==> src/rtl/instr_loader_mem.sv <==
// Program loader and instruction store for the BRISC core: a length byte, then
// N instructions sent MSB byte first, then fetches served by the PC stage.
module instr_loader_mem #(
  parameter int INSTR_WIDTH = 16,
  parameter int DEPTH       = 32,
  parameter int PC_WIDTH    = 8
) (
  input  logic                   CLK,
  input  logic                   RST,
  input  logic [7:0]             rx_data,
  input  logic                   rx_valid,
  input  logic [PC_WIDTH-1:0]    program_counter,
  output logic [INSTR_WIDTH-1:0] instruction,
  output logic                   load_done,
  output logic                   load_error,
  output logic [PC_WIDTH-1:0]    instr_count
);

  localparam int BPI = INSTR_WIDTH / 8;
  localparam int AW  = (DEPTH > 1) ? $clog2(DEPTH) : 1;
  localparam int BW  = (BPI > 1) ? $clog2(BPI) : 1;

  typedef enum logic [1:0] {WAIT_LEN, LOAD, DONE, ERROR} state_t;

  state_t                 r_state;
  state_t                 w_nextState;
  logic [AW-1:0]          r_wrAddr;
  logic [AW-1:0]          r_lastAddr;
  logic [BW-1:0]          r_byteIdx;
  logic [PC_WIDTH-1:0]    r_instrCount;
  logic [INSTR_WIDTH-1:0] r_instruction;
  logic [INSTR_WIDTH-1:0] r_mem [DEPTH];

  logic                   w_lenOk;
  logic                   w_lastByte;
  logic                   w_lastWord;
  logic                   w_latchLen;
  logic                   w_take;
  logic                   w_write;
  logic                   w_fetchOk;
  logic [AW-1:0]          w_rdAddr;
  logic [INSTR_WIDTH-1:0] w_asmNext;

  assign w_lenOk    = (rx_data != 8'd0) && (32'(rx_data) <= 32'(DEPTH));
  assign w_lastByte = (r_byteIdx == BW'(BPI - 1));
  assign w_lastWord = (r_wrAddr == r_lastAddr);

  always_ff @(posedge CLK) begin
    if (RST) r_state <= WAIT_LEN;
    else     r_state <= w_nextState;
  end

  always_comb begin
    w_nextState = r_state;
    w_latchLen  = 1'b0;
    w_take      = 1'b0;
    w_write     = 1'b0;
    case (r_state)
      WAIT_LEN: begin
        if (rx_valid) begin
          if (w_lenOk) begin
            w_latchLen  = 1'b1;
            w_nextState = LOAD;
          end else begin
            w_nextState = ERROR;
          end
        end
      end
      LOAD: begin
        if (rx_valid) begin
          w_take = 1'b1;
          if (w_lastByte) begin
            w_write = 1'b1;
            if (w_lastWord) w_nextState = DONE;
          end
        end
      end
      default: w_nextState = r_state;
    endcase
  end

  // Earlier bytes of the word wait here; the incoming byte completes the low end.
  if (BPI > 1) begin : g_asm
    logic [INSTR_WIDTH-9:0] r_asm;
    always_ff @(posedge CLK) begin
      if (RST)         r_asm <= '0;
      else if (w_take) r_asm <= w_asmNext[INSTR_WIDTH-9:0];
    end
    assign w_asmNext = {r_asm, rx_data};
  end else begin : g_noAsm
    assign w_asmNext = rx_data;
  end

  always_ff @(posedge CLK) begin
    if (RST) begin
      r_wrAddr     <= '0;
      r_lastAddr   <= '0;
      r_byteIdx    <= '0;
      r_instrCount <= '0;
    end else if (w_latchLen) begin
      r_wrAddr     <= '0;
      r_lastAddr   <= AW'(rx_data - 8'd1);
      r_byteIdx    <= '0;
      r_instrCount <= PC_WIDTH'(rx_data);
    end else if (w_take) begin
      if (w_lastByte) begin
        r_byteIdx <= '0;
        r_wrAddr  <= r_wrAddr + AW'(1);
      end else begin
        r_byteIdx <= r_byteIdx + BW'(1);
      end
    end
  end

  // Contents survive reset on purpose; fetches stay gated until a new load completes.
  always_ff @(posedge CLK) begin
    if (!RST && w_write) r_mem[r_wrAddr] <= w_asmNext;
  end

  assign w_rdAddr  = AW'(program_counter);
  assign w_fetchOk = load_done && (program_counter < r_instrCount);

  always_ff @(posedge CLK) begin
    if (RST)            r_instruction <= '0;
    else if (w_fetchOk) r_instruction <= r_mem[w_rdAddr];
    else                r_instruction <= '0;
  end

  assign load_done   = (r_state == DONE);
  assign load_error  = (r_state == ERROR);
  assign instr_count = r_instrCount;
  assign instruction = r_instruction;

endmodule

==> config.mk <==
export PLATFORM = asap7
export DESIGN_NAME = instr_loader_mem
export DESIGN_NICKNAME = d
export VERILOG_FILES = /design/src/rtl/instr_loader_mem.sv
export SDC_FILE = /design/constraint.sdc
export NUM_CORES = 1
export LEC_CHECK = 0
export BUFFER_PORTS_ARGS = -buffer_cell BUFx2_ASAP7_75t_R
export CORE_MARGIN = 1
export CORE_UTILIZATION = 52
export CORNER = BC
export DETAILED_ROUTE_END_ITERATION = 6
export GPL_ROUTABILITY_DRIVEN = 0
export PLACE_DENSITY = 0.68
export SLEW_MARGIN = 20
export SYNTH_ARGS = -nofsm -noshare
export SYNTH_HDL_FRONTEND = slang
export SYNTH_SLANG_ARGS = --single-unit
export TNS_END_PERCENT = 20
==> constraint.sdc <==
# times in ps, capacitances in fF
create_clock -name CLK -period 250 [get_ports CLK]
set_clock_uncertainty 20 [all_clocks]
set_input_delay 12.5 -clock CLK [delete_from_list [all_inputs] [get_ports CLK]]
set_output_delay 12.5 -clock CLK [all_outputs]
set_load 2 [all_outputs]
# == Yosys cells after proc, flatten, opt, wreduce, memory -nomap -nowiden ==
# Memory sizes are Yosys's and may differ from the RTL's. A register that Yosys moved wholly into a read port is not among the register bits.
# Index checks and enable logic that the tools add are counted.
# totals
ff_bits,29
latchBits,0
mem_bits_rw,512
rom_bits,0
n_memories,1
# memory_table
name,words,width,read_ports,rd_ports_with_merged_regs,write_ports,line,rtl
r_mem,32,16,1,1,1,32,logic [INSTR_WIDTH-1:0] r_mem [DEPTH];
# op_classes
add_sub_neg,3
n_mul,0
n_div,0
order_cmp,2
eq_ne,8
shifts,0
mux,17
bitwise_logic,1
reduce_logical,11
# ops
cell,count
$mux 1,11
$mux 2,5
$le 8x6->1 const B,1
$lt 8x8->1,1
$ne 2x2->1 const B,4
$reduce_bool 8->1,1
$add 5x1->5 const B,1
$eq 5x5->1,1
$reduce_and 5->1,1
$sub 5x1->5 const B,1
$eq 2x2->1 const B,2
$pmux 2 s2,1
$reduce_or 2->1,2
$logic_and 1x1->1,3
$eq 2x1->1 const B,1
$logic_not 2->1,1
$reduce_and 2->1,1
$reduce_bool 2->1,1
$add 1x1->1 const B,1
$logic_not 1->1,1
$not 1->1,1

# == Depth between registers and ports, before layout ==
# Gate-level depths: netlist of the first run.
# depth
ltp_word,6
mapped_depth,8

# == Worst setup path after synthesis of the first run ==
# OpenSTA, ideal clock, no wires.
# synth_timing
path_kind,register -> register
startpoint,register r_state[1]
endpoint,memory r_mem[30][3]
setup_time_ps,15.1
t_arrival_ps,201.6
required_time_ps,214.9
setup_slack_ps,13.3
path_stages_with_launch,8
synth_period_minus_slack_ps,236.7
path_cell_list,DFFHQNx1 -> NAND2x2 -> OR5x2 -> BUFx6f -> OR3x2 -> BUFx6f -> NAND2x1 -> OA21x2
# synth_between
elab_chain_len,5
# synth_lines
element,line,rtl
"start, declared",25,state_t r_state;
"start signal, assigned",50,else r_state <= w_nextState;
$eq 2x1->1,58,case (r_state)
$mux 1,58,
$logic_and 1x1->1,117,if (!RST && w_write) r_mem[r_wrAddr] <= w_asmNext;
$mux 1,117,
$mux 1 (not written as such),117,
"end, declared",32,
# No other way between the ends.

# == Worst setup path in the final report of the first run ==
# layout_timing
startpoint,register r_state[1]
endpoint,memory r_mem[16][15]
# Same word-level chain as after synthesis.

==> flow_summary.yaml, run 1 <==
synth:
  yosysUniqueCellTypes: 42
  synth.avg_cell_area_um2: 0.132
  syn_nets: 2929
  syn_inst: 2910
  syn_area_um2: 384
  synth_warnings: 1
  synth.yosys.seq_area_share_pct: 42.3
  synth_seq_cells: 557
sta:
  setup_viol: 0
  final-hold-violation-count: 0
  rsz0062_at_grt: "yes"
  maxSlewViolCount: 0
  period_minus_slack_ps: 249
  finalCritPeriodShare_pct: 99.4
  worst_slew_pin_slew_ps: 106
  fmax_ghz: 4.02
  maxSlewHeadroom_pct: 66.8
die:
  die_h_um: 29.2
  ios: 45
  dieWidth_um: 29.2
  fp.dieArea_um2: 851
  core_area_um2: 732
  fp-row-count: 100
  initial_utilization_pct: 52.4
detailed_routing:
  wl_mm: 8.71
  m3_length_mm: 4.34
  first_iter_violations: 482
  drc: 0
  dr_wl_m4_um: 791
  vias: 25800
  via_per_inst: 8.13
  top_layer_used: "M5"
  m2_length_mm: 3.47
  first_pass_iters: 4
  antenna_left: 0
  routedWlPerCell_um: 2.75
cts:
  htree_levels: 1
  worst_setup_hold_path_clk_slew_ps: 15
  clk_latency_ps: 79
  clock-root-buffer: "BUFx8"
  clk_path_buf_depth: 3
  cts_tree: "done"
  numCtsBuffers: 29
  clock_sinks: 557
  postCtsSetupBuffers: 0
global_route:
  grt_start_max_net_pins: 64
  grt_first_pass_wirelength_mm: 13.0
  grt_pass1_vias: 22700
  gr-total-overflow: 0
  groute.usage.overall_pct: 11.9
worst_setup_path:
  start_kind: "register"
  criticalPathCategory: "reg -> reg"
  crit_required_ps: 295
  crit_path_end_kind: "register"
  crit_chain: "NAND2x2 > OR5x2 > OR3x2 > BUFx3 > AOI21x1"
  crit_fanout: 16
  worst_ep_arrival_time_ps: 294
  cpPeakStageDelay_ps: 59
  crit_slowest_cell: "OR5x2"
power:
  vdd_ir_drop_max_mv: 8.74
  powerDensity_nw_per_um2: 15900
  p_leak_nw: 301
finish:
  fin_nets: 2920
  stdcell_count: 3174
  drive_above_1_share_pct: 39.3
  num_antenna_cells: 0
  syn_to_final_growth_pct: 5.72
  final_area_um2: 406
place:
  dp.cells: 3069
  placed_area_um2: 389
  portBuffers: 44
  hpwl_mm: 5.89
flow_run:
  cap_violations: 0
status:
  status: "completed"
hold_path:
  hold_path_class: "in -> reg"
-- path summary, 6_finish.rpt --
kind / end / depth (start not counted) / slack (ps) / startpoint
max: r_mem[16][15] / 5 / 1 / r_state[1]
min: instruction[5] / 5 / 8 / program_counter[2]
max reg2reg: r_mem[16][15] / 5 / 1 / r_state[1]
min reg2reg: r_mem[3][11] / 1 / 16 / r_mem[3][11]
-- per-layer routing --
metal,global-route usage (%),up-vias
M7,0,-
M6,0,0
M5,1.25,0
M4,1.74,99
M3,25.1,1422
M2,29.6,14600
M1,-,9709
-- synthesized netlist by cell type (all sizes together) --
library cell	n	share of area [%]
DFFHQN	557	42
NAND2	450	10
AND2	339	7.7
OA21	294	7.8
BUF	275	5.7
AOI21	193	5.9
INV	172	2.0
OA211	167	5.1
AO21	157	3.6
OR3	98	2.3
AOI221	47	2.5
AND3	38	0.87
NOR2	26	0.62
AO32	16	0.49
AOI22	16	0.61
AO221	15	0.57
OR2	15	0.34
XOR2	10	0.42
OR5	5	0.16
XNOR2	5	0.21
OR4	3	0.084
AND4	2	0.053
AO22	2	0.068
MAJ	2	0.068
OA33	2	0.076
AND5	1	0.076
NAND3	1	0.076
NOR3	1	0.042
OAI21	1	0.030
-- critical path, delay by kind of cell, from the launching register on --
family          cells  cell delay, ps
compound gates      1              10
buf+inv             1              29
flops               1              46
simple gates        3             120
-- layout make-up --
class | count | area [um^2]
tap | 251 | 7.32
timing repair buffer | 235 | 23.8
fill | 3667 | 326
clock inverter | 3 | 0.525
sequential | 557 | 162
inverter | 172 | 7.58
multi-input combinational | 1906 | 192
clock buffer | 50 | 12.3
-- stage by stage --
stage          hold WS (ps)  power [mW]  setup TNS [ps]  setup slack [ps]  utilization, %
3_5_place_dp           15.7        3.98               0              7.09            53.2
5_1_grt                4.04        6.57          -0.859            -0.859            55.4
2_1_floorplan          3.58        3.89               0              13.3               -
3_3_place_gp           15.5        3.98               0              5.28            53.2
6_report               7.81        6.46               0              1.46            55.4
4_1_cts               0.105        6.47               0              5.29            55.4
-- cells by family after synthesis --
logic type                 after synthesis  synth area share, %
xor gates and xnor gates                15                0.627
DFF                                    557                 42.3
and+or+nand+nor                        979                 22.6
adders and majority gates                2               0.0684
AOI/OAI and AO/OA                      910                 26.7
buffers and inverters                  447                 7.70
-- repair_timing --
action,CTS,global route
hold buffers,53,0
setup endpoints to repair,0,2
resized for setup,0,1
hold endpoints to repair,352,0
-- registers in the layout, summed over array words and instances, names as in the netlist --
signal	flops
r_mem	512
instruction	16
g_asm.r_asm	8
instr_count	8
r_lastAddr	5
r_wrAddr	5
r_state	2
r_byteIdx	1
-- power breakdown --
part | switching, mW | leakage, nW | internal [mW]
Clock | 1.20 | 12.3 | 1.38
Combinational | 0.283 | 214 | 0.188
Sequential | 0.0231 | 74.2 | 3.39
-- cells in the final DEF (no fill, tap or decap), drive strengths merged --
cell / instances
NOR2: 26
DFFHQN: 557
INV: 174
AOI221: 47
AO32: 16
AO21: 157
AO22: 2
OR3: 98
OA211: 167
NOR3: 1
OA33: 2
OR4: 3
BUF: 285
AOI21: 193
XOR2: 10
AND5: 1
OR5: 5
MAJ: 2
OR2: 15
AOI22: 16
OAI21: 1
CKINVDC: 1
AND2: 339
NAND3: 1
AO221: 15
NAND2: 450
AND3: 38
OA21: 294
XNOR2: 5
AND4: 2
No activity file was read; power rests on OpenSTA's default activity.
==> inputs of run 2 (changes only) <==
--- a/config.mk
+++ b/config.mk
@@ -5,11 +5,12 @@
 export SDC_FILE = /design/constraint.sdc
 export NUM_CORES = 1
 export LEC_CHECK = 0
-export BUFFER_PORTS_ARGS = -buffer_cell BUFx2_ASAP7_75t_R
+export CORE_ASPECT_RATIO = 1.5
 export CORE_MARGIN = 1
 export CORE_UTILIZATION = 52
 export CORNER = BC
 export DETAILED_ROUTE_END_ITERATION = 6
+export DONT_BUFFER_PORTS = 1
 export GPL_ROUTABILITY_DRIVEN = 0
 export PLACE_DENSITY = 0.68
 export SLEW_MARGIN = 20
==> run 2 against run 1 <==
- the run now ends with slew limit, setup timing unresolved
- non-clock buffer count decreased by 6
- register-to-register slack lost 5 ps
- clock power is 5% lower
- utilization is 0.096 points lower
- combinational power down 2%
- critical path type is now in -> reg
- die area grew 0.26%
- via count decreased by 1.1%
- hold slack got worse by 3.3 ps
- wire length up 3.9%
- global-route usage increased by 0.55 points
- worst setup slack lost 40 ps
==> flow_summary.yaml, run 2 (synthesis gave the netlist of run 1 again) <==
die:
  die_h_um: 35.3
  dieWidth_um: 24.2
  fp-row-count: 122
  core_area_um2: 729
  fp.dieArea_um2: 853
  initial_utilization_pct: 52.6
  ios: 45
power:
  vdd_ir_drop_max_mv: 7.30
  finalPower_mw: 6.31
  p_leak_nw: 299
  powerDensity_nw_per_um2: 15600
place:
  pre_cts_ws_ps: -48.2
  hpwl_mm: 5.75
  dp.cells: 2999
  placed_area_um2: 383
  portBuffers: 0
finish:
  num_antenna_cells: 0
  fillCellCount: 3588
  layout_common_cells: "557 x DFFHQNx1, 449 x NAND2x1, 339 x AND2x2, 294 x OA21x2, 193 x AOI21x1"
  layout_commonest_cell: "DFFHQNx1"
  final_area_um2: 404
  largest_reg_flops: 512
  fin_nets: 2912
  regMostFlops: "r_mem"
  stdcell_count: 3157
  drive_above_1_share_pct: 39.1
  syn_to_final_growth_pct: 5.16
worst_setup_path:
  crit_family: "compound AO/OA/AOI/OAI gates"
  path_buf_inv: 4
  worst_ep_arrival_time_ps: 336
  r2r_slack_ps: -3
  crit_slowest_cell: "OA211x2"
  ff2ff_path_depth: 7
  r2r-start: "r_wrAddr[1]"
  crit_required_ps: 298
  crit_fanout: 144
  timing.rr.end: "r_mem[25][2]"
  start_kind: "primary input"
  crit_chain: "BUFx24 > BUFx24 > OA211x2 > OR3x1 > AO221x1 > BUFx2 > OA211x2 > BUFx2"
  crit_path_end_kind: "register"
  criticalPathCategory: "in -> reg"
  cpPeakStageDelay_ps: 69
status:
  status: "complete, but fails checks"
  violations: "slew limit, setup timing"
detailed_routing:
  first_iter_violations: 523
  drc: 0
  first_pass_iters: 4
  wl_mm: 9.05
  routedWlPerCell_um: 2.87
  vias: 25500
  antenna_left: 0
  via_per_inst: 8.09
sta:
  final-hold-violation-count: 0
  worst_slew_pin_slew_ps: 336
  finalCritPeriodShare_pct: 116
  maxSlewHeadroom_pct: -5.15
  fin_ws_ps: -38.9
  setup_viol: 17
  period_minus_slack_ps: 289
  fmax_ghz: 3.46
  maxSlewViolCount: 37
  rsz0062_at_grt: "yes"
hold_path:
  hold_depth: 7
  hp-start: "rx_data[5]"
  worstHoldEndpoint: "r_mem[0][5]"
  hold_path_class: "in -> reg"
global_route:
  groute.layer.m4.usage_pct: 1.55
  busiest_layer: "M3"
  grt_pass1_vias: 22900
  use_m3_pct: 29.8
  grt_start_max_net_pins: 145
  groute.usage.overall_pct: 12.5
  gr-total-overflow: 0
  grt_first_pass_wirelength_mm: 13.3
  grt_use_m2_pct: 26.3
cts:
  cts_tree: "done"
  clk_path_buf_depth: 3
  numCtsBuffers: 27
  clock-root-buffer: "BUFx8"
  clk_latency_ps: 77
  htree_levels: 1
  worst_setup_hold_path_clk_slew_ps: 17
  clock_sinks: 557
flow_run:
  cap_violations: 0
[run 2: cell count changes in the layout (fill, tap and decap cells not counted), moves of 2 or more]
| cell | change |
|---|---|
| AND3x1 | -2 |
| AND3x2 | +2 |
| BUFx2 | +4 |
| BUFx3 | -10 |
| BUFx4f | +3 |
| BUFx6f | -12 |
| INVx3 | +4 |
| INVx6 | +3 |
[run 2: final cells by class]
| cell class | instances | area, um^2 | share of cell area, % |
|---|---|---|---|
| multi-input cells | 1906 | 192 | 47.6 |
| flip-flops and latches | 557 | 162 | 40.2 |
| repair buffers | 229 | 22.8 | 5.66 |
| clock buffers | 40 | 10.9 | 2.69 |
| inverters | 172 | 7.61 | 1.89 |
| well taps | 244 | 7.12 | 1.76 |
| clock inverters | 9 | 0.787 | 0.195 |
[run 2: timing repair]
| action | in CTS | in global routing |
|---|---|---|
| pin swaps | 1 | 6 |
| hold buffers | 106 | 0 |
| hold endpoints to repair | 541 | 0 |
| setup buffers | 0 | 1 |
| gates resized for setup | 3 | 12 |
| endpoints found under the setup margin | 42 | 113 |
| gates cloned | 0 | 1 |
[run 2: metrics by stage]
step	hold slack [ps]	util, %	TNS, ps
floorplan	3.58	-	0
global placement	1.37	52.4	-970
detailed placement	1.56	52.5	-779
CTS	0.390	55.2	0
global route	3.53	55.3	-22.5
finish	4.52	55.3	-161
[run 2: layer usage]
layer,vias to the layer above,part of all wire [%],wire [um]
M7,-,0,0
M6,0,0,0
M5,0,2.0,183
M4,106,7.3,664
M3,1193,56,5060
M2,14500,35,3150
M1,9691,-,-
[run 2: worst max path at each step]
| stage | start | to | cells after the start |
|---|---|---|---|
| 2_1_floorplan | r_state[1] | r_mem[30][3] | 7 |
| 3_3_place_gp | program_counter[0] | instruction[14] | 5 |
| 3_5_place_dp | program_counter[0] | instruction[10] | 9 |
| 4_1_cts | r_state[0] | instruction[12] | 8 |
| 5_1_grt | r_wrAddr[1] | r_mem[25][4] | 7 |
| 6_report | program_counter[0] | instruction[11] | 8 |
[run 2: power by group]
group	total (mW)	switching, mW	internal [mW]
registers	3.40	0.0185	3.38
clock network	2.45	1.19	1.25
logic	0.461	0.274	0.187
total	6.31	1.49	4.82
[run 2: tightest hold or removal path, delay by kind of cell]
kind	cells	cell delay [ps]
and+or+nand+nor	1	19
AOI/OAI and AO/OA	1	12
buffers and inverters	5	65
